===== src/rtl/router_arb_pkg.sv =====
// Shared definitions for the router output-port arbiter: default sizes,
// the output-register state type and the modulo index helper.
package router_arb_pkg;

   localparam int N_IN_DEF    = 5;
   localparam int PCKG_SZ_DEF = 40;

   // EMPTY: output register free; HOLD: output register holds a packet.
   typedef enum logic {
      EMPTY = 1'b0,
      HOLD  = 1'b1
   } arb_state_t;

   // Increment an input index with wrap-around at n.
   function automatic int next_idx(input int ptr, input int n = N_IN_DEF);
      return (ptr + 1 >= n) ? 0 : ptr + 1;
   endfunction

endpackage


===== src/rtl/rr_pick.sv =====
// Combinational round-robin picker: starting just after rr_ptr, selects the
// first requesting input, wrapping modulo N_IN.
module rr_pick
   import router_arb_pkg::*;
#(
   parameter int N_IN  = N_IN_DEF,
   parameter int IDX_W = $clog2(N_IN)
) (
   input  logic [N_IN-1:0]  req,
   input  logic [IDX_W-1:0] rr_ptr,
   output logic [N_IN-1:0]  gnt,
   output logic [IDX_W-1:0] idx,
   output logic             any_req
);

   int               cand;
   logic [IDX_W-1:0] cand_idx;

   // Scan rr_ptr+1, rr_ptr+2, ... and keep the first requester found.
   always_comb begin
      // NOTE: every output gets a default before the loop so no path leaves a
      // value unassigned, which would otherwise infer a latch.
      gnt      = '0;
      idx      = '0;
      any_req  = 1'b0;
      cand     = int'(rr_ptr);
      cand_idx = rr_ptr;
      for (int k = 0; k < N_IN; k++) begin
         cand     = next_idx(cand, N_IN);
         cand_idx = IDX_W'(cand);
         if (!any_req && req[cand_idx]) begin
            any_req       = 1'b1;
            gnt[cand_idx] = 1'b1;
            idx           = cand_idx;
         end
      end
   end

endmodule


===== src/rtl/router_port_arbiter.sv =====
// Round-robin arbiter sharing one mesh router output link among N_IN input
// FIFOs through a single-entry output register.
module router_port_arbiter
   import router_arb_pkg::*;
#(
   parameter int N_IN    = N_IN_DEF,
   parameter int pckg_sz = PCKG_SZ_DEF,
   parameter int IDX_W   = $clog2(N_IN)
) (
   input  logic                    clk,
   input  logic                    reset,
   input  logic [N_IN-1:0]         en_mask,
   input  logic [N_IN-1:0]         pndng,
   input  logic [N_IN*pckg_sz-1:0] data_in,
   output logic [N_IN-1:0]         pop,
   output logic [pckg_sz-1:0]      out_data,
   output logic                    out_push,
   input  logic                    out_full,
   output logic [IDX_W-1:0]        grant_id,
   output logic                    out_valid
);

   // Pointer starts at the last input so input 0 wins first after reset.
   localparam logic [IDX_W-1:0] PTR_RST = IDX_W'(N_IN - 1);

   arb_state_t       state;
   arb_state_t       state_nxt;
   logic [IDX_W-1:0] rr_ptr;
   logic [N_IN-1:0]  req;
   logic [N_IN-1:0]  gnt;
   logic [IDX_W-1:0] win_idx;
   logic             any_req;
   logic             can_take;
   logic             grant;

   assign req = pndng & en_mask;

   rr_pick #(
      .N_IN  (N_IN),
      .IDX_W (IDX_W)
   ) u_pick (
      .req     (req),
      .rr_ptr  (rr_ptr),
      .gnt     (gnt),
      .idx     (win_idx),
      .any_req (any_req)
   );

   // The register can accept when empty or when its packet drains this cycle.
   assign can_take = (state == EMPTY) || !out_full;
   // Qualified by reset so no pop escapes while reset is held.
   assign grant    = reset && can_take && any_req;

   // State register.
   always_ff @(posedge clk or negedge reset) begin
      // NOTE: sequential state uses non-blocking assignments so every register
      // samples pre-edge values regardless of process ordering.
      if (!reset) begin
         state <= EMPTY;
      end else begin
         state <= state_nxt;
      end
   end

   // Next-state logic: fill on grant, empty on drain without a new grant.
   always_comb begin
      state_nxt = state;
      case (state)
         EMPTY:   if (grant) state_nxt = HOLD;
         HOLD:    if (!out_full && !grant) state_nxt = EMPTY;
         default: state_nxt = EMPTY;
      endcase
   end

   // Output decode: register status, push strobe and one-hot pop.
   always_comb begin
      out_valid = (state == HOLD);
      out_push  = (state == HOLD) && !out_full;
      pop       = grant ? gnt : '0;
   end

   // Output register and round-robin pointer, loaded on every grant.
   always_ff @(posedge clk or negedge reset) begin
      // NOTE: out_data is reset too, so downstream never observes stale
      // contents of a packet discarded by reset.
      if (!reset) begin
         out_data <= '0;
         grant_id <= '0;
         rr_ptr   <= PTR_RST;
      end else if (grant) begin
         out_data <= data_in[win_idx*pckg_sz +: pckg_sz];
         grant_id <= win_idx;
         rr_ptr   <= win_idx;
      end
   end

endmodule


===== config.mk =====
export PLATFORM = ihp-sg13g2
export DESIGN_NAME = router_port_arbiter
export DESIGN_NICKNAME = d
export VERILOG_FILES = /design/src/rtl/router_arb_pkg.sv /design/src/rtl/rr_pick.sv /design/src/rtl/router_port_arbiter.sv
export SDC_FILE = /design/constraint.sdc
export NUM_CORES = 1
export LEC_CHECK = 0
export ABC_AREA = 1
export BUFFER_PORTS_ARGS = -buffer_cell sg13g2_buf_2
export CORE_ASPECT_RATIO = 1.25
export CORE_MARGIN = 25
export CORE_UTILIZATION = 50
export DETAILED_ROUTE_END_ITERATION = 8
export PLACE_DENSITY = 0.84
export SYNTH_ARGS = -nofsm -noshare
export SYNTH_HDL_FRONTEND = slang
export SYNTH_SLANG_ARGS = --single-unit

===== constraint.sdc =====
create_clock -name clk -period 2.45 [get_ports clk]
set_input_delay 0.1225 -clock clk [delete_from_list [all_inputs] [get_ports clk]]
set_output_delay 0.1225 -clock clk [all_outputs]
set_load 0.005 [all_outputs]

---- Word level (Yosys, flattened, before mapping) ----
Cells that the tools add are included.
word-level totals
  bits in registers ....................... 47
  input bits .............................. 213
  logic and storage cells ................. 96
  output and inout port bits .............. 50
operators by class
  shifts and indexed selects .............. 1
  magnitude comparators ................... 15
  $mul .................................... 1
  bitwise logic cells ..................... 6
  reductions and logical operators ........ 20
  $add $sub $neg .......................... 5
  muxes and demuxes ....................... 44
operators by type and width
  cell                                                        count
  indexed part select 200 x 10 -> 40 bit                      1
  adder 32 x 2 -> 32 bit, second input constant               4
  >= comparator 32 x 4 -> 1 bit, second input constant        4
  two-way mux 32 bit                                          4
  two-way mux 5 bit                                           6
  less-than comparator 3 x 4 -> 1 bit, second input constant  5
  bitwise OR 5 bit                                            4
  two-way mux 3 bit                                           6
  two-way mux 1 bit                                           17
  binary-select mux 1 bit (select 3 bit)                      5
  demux 1 bit (select 3 bit)                                  5
  >= comparator 3 x 1 -> 1 bit, second input constant         5
  logical AND 1 bit                                           13
  logical NOT 1 bit                                           6
  multiplier 3 x 3 -> 6 bit, second input constant            1
  AND 5 bit                                                   1
  adder 3 x 1 -> 4 bit, second input constant                 1
  >= comparator 4 x 3 -> 1 bit, second input constant         1
  one-hot mux 1 bit (2 select lines)                          1
  logical OR 1 bit                                            1
  NOT 1 bit                                                   1

---- Depth between registers and ports, before layout ----
Gate-level depths: netlist (run 1).
  depth in word-level cells ............... 24
  depth in mapped cells ................... 23
  gate-level depth less buffers ........... 18

---- By module ----
Synthesis (run 1) repeated with hierarchy kept, for this count alone.
second synthesis, totals
  cells, all modules ...................... 831
  area total of the unflattened synthesis .. 8,865.1 um^2
by module, submodules not included
  module               seq. area each (um^2)  cells an instance  area an instance (um^2)  instances
  router_port_arbiter  2,204.5                685                7,656.8                  1
  rr_pick              0.0                    146                1,208.3                  1

---- Least setup slack after synthesis (run 1) ----
Ideal clock, no wire load.
  path type ............................... register -> register
  start point ............................. register rr_ptr[2]
  end point ............................... register out_data[0]
  data required time ...................... 2,331 ps
  cell stages (with the launch flop) ...... 24
  buffers on the path ..................... 5
  clock period less this slack ............ 1,707 ps
  setup slack ............................. 743 ps
  arrival ................................. 1,589 ps
  setup time .............................. 119 ps
  path through ............................ dfrbpq_1 buf_16 nand2_2 nor2_2 nand2_2 inv_2 nor2_2 nand2_2 nand2_2 nand3_1 buf_2 nor2b_2 nor2b_2 nand2_2 nor2_2 buf_8 nand2_2 buf_16 buf_8 nand2b_2 nand3_1 nand2_1 nand2_1 nand2_1
on the way
  longest elaborated chain between the ends .. 21
  elaborated cells between the ends (all ways) .. 46
  classes of those cells .................. add/sub: 5; mul: 1; order compare: 5; shift: 1; mux: 25; reduce/logical: 9
RTL lines
  item                                                                                     line                                 text
  from (decl)                                                                              router_port_arbiter.sv:28            logic [IDX_W-1:0] rr_ptr;
  from (signal assigned)                                                                   router_port_arbiter.sv:93            rr_ptr <= win_idx;
  adder 3 x 1 -> 4 bit (*)                                                                 router_arb_pkg.sv:16                 return (ptr + 1 >= n) ? 0 : ptr + 1;
  >= comparator 4 x 3 -> 1 bit                                                             router_arb_pkg.sv:16
  two-way mux 32 bit (*)                                                                   router_arb_pkg.sv:16
  adder 32 x 2 -> 32 bit                                                                   router_arb_pkg.sv:16
  >= comparator 32 x 4 -> 1 bit                                                            router_arb_pkg.sv:16
  two-way mux 32 bit                                                                       router_arb_pkg.sv:16
  adder 32 x 2 -> 32 bit / binary-select mux 1 bit (select 3 bit) (equally long branches)  router_arb_pkg.sv:16, rr_pick.sv:31
  >= comparator 32 x 4 -> 1 bit / two-way mux 1 bit (equally long branches)                router_arb_pkg.sv:16, rr_pick.sv:31
  [5 not listed]                                                                           --
  >= comparator 32 x 4 -> 1 bit (tied with other cells)                                    router_arb_pkg.sv:16
  two-way mux 3 bit / logical AND 1 bit (equally long branches)                            router_arb_pkg.sv:16, rr_pick.sv:31
  binary-select mux 1 bit (select 3 bit) / two-way mux 1 bit (equally long branches)       rr_pick.sv:31                        if (!any_req && req[cand_idx]) begin
  two-way mux 1 bit (implied by the code) / logical NOT 1 bit (equally long branches)      rr_pick.sv:31
  logical AND 1 bit                                                                        rr_pick.sv:31
  two-way mux 3 bit                                                                        rr_pick.sv:31
  multiplier 3 x 3 -> 6 bit                                                                router_port_arbiter.sv:91            out_data <= data_in[win_idx*pckg_sz +: pckg_sz];
  indexed part select 200 x 10 -> 40 bit                                                   router_port_arbiter.sv:91
  to (signal assigned)                                                                     router_port_arbiter.sv:91
  to (decl)                                                                                router_port_arbiter.sv:16            output logic [pckg_sz-1:0] out_data,
Every way passes the cells marked *; elsewhere a longest branch is shown, timed or not. The select of a mux whose other input is x is not followed.
A chain may end at the register's enable or synchronous reset.

---- Final worst setup path (run 1) ----
  start point ............................. register rr_ptr[2]
  end point ............................... register out_data[4]
Same word-level chain as after synthesis.

==> metrics.txt, run 1 <==
# diodes 0; clock tree from TritonCTS done; Area Growth Syn to Fin 28.9%; Slew Limit Headroom 0.898; xor and xnor area share after synthesis 0; Final Max Tran Viols 0; Storage cell area 2200 µm²; clock sinks 45; post-synthesis compound-gate area fraction 0.0832; CP startpoint rr_ptr[2]$_DFFE_PN1P_; Max-cap violations 0; IO Port Bufs 262; Finish-stage setup viols 0; final antenna-violating net count 0; vias in the first global route 5852; Core Area 16700 µm²; NumNets Final 1297; share of the synthesized area in the top cell type 0.259; DR WL/cell 25.1 µm; Ports between 200 and 300; Sum Neg Setup Slack 0 ns; synthesis-stage register bit count 45; Initial Util 0.510; fillers 1007; Hold Crit Class primary input to flip-flop; clock skew 0.00425 ns; share of cells above drive strength 1 0.301; actual slew at the worst max-slew pin 0.255 ns; drt drc 0; CTS buffer count 9; largest net degree at the start of global routing 9; CP arrival 2.25 ns; Seq/Total Area, Yosys 0.259; Yosys top cell by area dfrbpq_1; # rows 38; worst skew pair latency 0.17 ns; max-fanout violation count 0; Max clock buf depth 2; Reg2Reg Depth 20; post-synthesis simple-gate area fraction 0.471; Tcrit/Tclk final 0.895; Critical R2R Launch rr_ptr[2]$_DFFE_PN1P_; unique cell type count in the Yosys netlist 25; RSZ-0062 raised after global routing no; largest family of logic cells by synthesized area simple AND/OR/NAND/NOR gates; mux share of post-synthesis cell area 0; largest cells by area after synthesis dfrbpq_1 26%, nand3_1 18%, nand2_1 17%; status completed; Syn Inst Count 785; vias per inst 5.55; drt first-iter violations 519; CP Launch Type flip-flop; worst reg2reg path endpoint out_data[4]$_DFFE_PN0P_; Worst EP required 2.50 ns; routed vias 6024; Fin. Hold Viols 0; first-pass GRT wire length approximately 40 mm; fin util 0.657; hold buffer count at CTS 0; Critical Path Sink out_data[4]$_DFFE_PN0P_; Synth Cell Area 8510 µm²; Setup Crit Path Kind flip-flop to flip-flop; CP endpoint kind flip-flop; final WL 27.2 mm; Final HPWL DP 23.8 mm; gr usage total 0.108; count leader, synth nand2_1; FMAX 456 MHz; Syn. warnings 1; num tapcells 0; Clock Pin Slew Worst Setup and Hold Paths 0.03 ns; initial antenna violation count 0; Die Area approximately 33000 µm²; crit path max fanout 8; Die Ht approximately 200 µm; Mapped Nets 998; gpl congestion 0.570; root buffer cell buf_8; Synth Area per Inst 10.8 µm²; die width around 170 µm; number of H-tree branching levels 3; reg2reg setup slack around 0.26 ns; Min Clock Period, post-route 2.19 ns; count of TritonRoute iterations in the first routing pass 5; gr ovfl total 0; top_reg_cell synth dfrbpq_1; commonest cells in the synthesized netlist 202 x nand2_1, 172 x nand3_1, 136 x inv_1; Multi-input gate area 4720 µm²
[stage by stage]
stage	cells	hold WS, ns	instance area (µm²)	setup slack, ns
finish	1085	0.141	11000	0.256
global route	1085	0.127	11000	0.0621
CTS	1085	0.133	11000	0.247
detailed placement	1073	0.304	10700	0.259
global placement	1073	0.300	10700	0.312
floorplan	785	0.220	8510	0.743
[kinds of logic after synthesis]
family | count (synthesis)
simple gates | 472
compound gates | 66
buf+inv | 202
flops | 45
[repair_timing]
action,in CTS,in global routing
setup buffers,0,0
resized for setup,0,3
setup endpoints to repair,0,14
[worst min-delay path by stage]
| stage | start | to | slack, ns | cells after the start |
|---|---|---|---|---|
| after floorplan | reset | grant_id[0]$_DFFE_PN0P_ | 0.22 | 0 |
| after global placement | grant_id[2]$_DFFE_PN0P_ | grant_id[2]$_DFFE_PN0P_ | 0.30 | 1 |
| after detailed placement | grant_id[2]$_DFFE_PN0P_ | grant_id[2]$_DFFE_PN0P_ | 0.30 | 1 |
| after CTS | data_in[168] | out_data[8]$_DFFE_PN0P_ | 0.13 | 3 |
| after global routing | data_in[179] | out_data[19]$_DFFE_PN0P_ | 0.13 | 3 |
| final | out_full | out_valid$_DFF_PN0_ | 0.14 | 3 |
[layout by cell type, fill, tap and decap left out, types with 7 or more instances in the layout]
master / Yosys / final
o21ai_1: 9 / 9
inv_1: 136 / 139
nor2_2: 6 / 7
nand2_2: 13 / 13
a22oi_1: 41 / 41
a21oi_1: 9 / 9
nand2_1: 202 / 202
nor2_1: 23 / 22
buf_2: 22 / 270
dfrbpq_1: 45 / 45
nand2b_1: 32 / 32
inv_2: 8 / 8
buf_8: 8 / 9
nand2b_2: 11 / 11
buf_1: 18 / 75
nand3_1: 172 / 172
[critical path: stages, from the launching register on]
cell and delay [ns]:
dfrbpq_1 0.27, nand2_2 0.18, nor2_2 0.16, nand2_2 0.09, inv_2 0.04, nor2_2 0.04
nand2_2 0.07, nand2_2 0.07, nand3_1 0.13, nor2b_2 0.06, nor2b_2 0.06, nand2_2 0.05
nor2_2 0.09, buf_1 0.16, buf_1 0.15, buf_1 0.17, nand3_1 0.10, nand3_1 0.06
nand2_1 0.06, nand2_1 0.04, nand2_1 0.05
[metal layers]
| metal | wire (µm) | up-vias | track usage |
|---|---|---|---|
| Metal1 | - | 3108 | - |
| Metal2 | 14300 | 2658 | 0.288 |
| Metal3 | 10900 | 258 | 0.153 |
| Metal4 | 2080 | 0 | 0.00866 |
| Metal5 | 0 | - | 0 |
[flip-flops by register name (all words and copies together) (netlist names)]
register   flops
out_data      40
grant_id       3
out_valid      1
rr_ptr         1
[layout make-up]
class                           instances  share of cell area
Timing Repair Buffer                  346               0.274
Clock buffer                            9              0.0194
Multi-Input combinational cell        538               0.431
Sequential cell                        45               0.201
Inverter                              144              0.0728
Clock inverter                          3             0.00149
Power of run 1 is not shown: default switching activity piles up to over one toggle a cycle in this logic, so the estimate is an artifact.
==> inputs of run 2 (changes only) <==
- CORE_UTILIZATION: 50 -> 45
- PLACE_DENSITY: 0.84 -> 0.79
- clock period: 2.45 -> 1.8 ns (I/O delays scaled with it)
==> metrics.txt, run 2 (synthesized netlist as in run 1, its figures left out) <==
status complete, but fails checks; violated checks setup timing; num tapcells 0 (unchanged); min-delay src data_in[172]; gr usage total 0.110 (+0.00136); crit path max fanout 8 (unchanged); max incr delay on CP 0.22 ns (-0.05 ns); count of TritonRoute iterations in the first routing pass 5 (unchanged); FMAX 508 MHz (+11%); share of cells above drive strength 1 0.370 (+0.0689); CP endpoint kind flip-flop; Clock Pin Slew Worst Setup and Hold Paths 0.03 ns (about the same); Setup Crit Path Kind flip-flop to flip-flop; Hold Crit Class primary input to flip-flop; die width 173 µm (+3.8%); RSZ-0062 raised after global routing yes; slowest stage cell, crit path dfrbpq_2; gpl congestion 0.566 (-0.77%); Slew Limit Headroom 0.899 (about the same); most frequent cells in the layout 295 x buf_2, 187 x nand2_1, 172 x nand3_1; Min Clock Period, post-route 1.97 ns (-0.225 ns); Die Area 35200 µm² (+8.0%); largest net degree at the start of global routing 9 (unchanged); max-fanout violation count 0 (unchanged); worst skew pair latency 0.17 ns (about the same); # rows 40 (+5.3%); CP cell instances nand2_2 > buf_2 > nand2_2 > inv_1 > nand2_1 > a21oi_2 > nor3_2 > inv_2 > nand3_1 > nor2b_2 > nor2_2 > nand2_2 > buf_8 > buf_8 > nand2b_1 > nand3_1 > nand2_1 > nand2_1 > nand2_1; worst hold slack 0.117 ns (-0.0245 ns); global route hottest layer Metal2; NumNets Final 1411 (+8.8%); clock skew 0.00393 ns (-0.000321 ns); Finish-stage setup viols 47 (+47); Metal2 Use GR 0.304 (+0.0164); DR WL/cell 25.8 µm (+2.8%); Tcrit/Tclk final 1.09 (+0.198); CTS buffer count 9 (unchanged); reg2reg setup slack -0.17 ns (-0.42 ns); Final Max Tran Viols 0 (unchanged); Initial Util 0.460 (-0.0502); Largest register FFs 40 (unchanged); drt first-iter violations 535 (+3.1%); first-pass GRT wire length 44.2 mm (+10%); CP startpoint rr_ptr[2]$_DFFE_PN1P_; actual slew at the worst max-slew pin 0.253 ns (-0.00172 ns); Ports 263 (unchanged); drt drc 0 (unchanged); CP Launch Type flip-flop; GR Util Metal3 0.148 (-0.00513); CP arrival 2.02 ns (-0.23 ns); # diodes 0 (unchanged); Worst EP required 1.86 ns (-0.64 ns); largest registers out_data: 40 flops, grant_id: 3 flops; Core Area 18500 µm² (+11%); initial antenna violation count 0 (unchanged); clock tree from TritonCTS done; number of H-tree branching levels 3 (unchanged); IO Port Bufs 262 (unchanged); Final HPWL DP 25.1 mm (+5.3%); Critical R2R Launch rr_ptr[2]$_DFFE_PN1P_; root buffer cell buf_8; most common cell after layout, fill and taps aside buf_2; Area Growth Syn to Fin 53.1%; routed vias 6602 (+9.6%); gr ovfl total 0 (unchanged); slack of the critical path -0.169 ns (-0.425 ns); Max clock buf depth 2 (unchanged); GRT Metal4 Usage 0.00564 (-0.00303); Max-cap violations 0 (unchanged); Die Ht 204 µm (+4.0%); clock sinks 45 (unchanged); crit-path most repeated cell nand2_1; Fin. Hold Viols 0 (unchanged); hold buffer count at CTS 0 (unchanged); final antenna-violating net count 0 (unchanged); vias in the first global route 6368 (+8.8%); Biggest register out_data; final WL 30.9 mm (+14%); vias per inst 5.51 (-0.83%)
## run 2: layer usage
metal	up-vias	wire, µm	share of wire
Metal3	318	11500	0.37
Metal2	2953	17200	0.56
Metal5	-	0	0
Metal1	3331	-	-
Metal4	0	2260	0.073
## run 2: worst paths after layout
kind | endpoint | cells past startpoint
setup / recovery | out_data[9]$_DFFE_PN0P_ | 19
hold / removal | out_data[12]$_DFFE_PN0P_ | 3
setup reg to reg | out_data[9]$_DFFE_PN0P_ | 19
hold reg to reg | grant_id[2]$_DFFE_PN0P_ | 1
max in group asynchronous | out_data[14]$_DFFE_PN0P_ | 3
min in group asynchronous | out_data[22]$_DFFE_PN0P_ | 1
## run 2: per-stage QoR
stage          std cells  setup WS [ns]   util  TNS, ns  instance area, µm²
2_1_floorplan        785         0.0927      -        0                8510
3_5_place_dp        1139         -0.105  0.640    -2.62               11900
6_report            1199         -0.169  0.704    -5.55               13000
3_3_place_gp        1139        -0.0553  0.640   -0.265               11900
5_1_grt             1199         -0.327  0.704   -12.07               13000
4_1_cts             1180        -0.0359  0.676   -0.360               12500
## run 2: cell type report
class,count,area [µm²]
Sequential cell,45,2210
Timing Repair Buffer,460,4940
Clock buffer,9,212
Inverter,144,815
Clock inverter,3,16.3
Fill cell,969,5480
Multi-Input combinational cell,538,4830
## run 2: worst max-delay path: cells and delay by family, from the launching register on
family          cells  cell delay, ns
buf+inv             5            0.47
compound gates      1            0.08
simple gates       13            1.06
flops               1            0.22
## run 2: repair_timing
action                     CTS  global route
setup buffers               29            23
cloned                       0             0
pin swaps                   17            25
setup endpoints to repair   46            49
gates resized for setup     33            51
Power of run 2 is left out for the same reason.
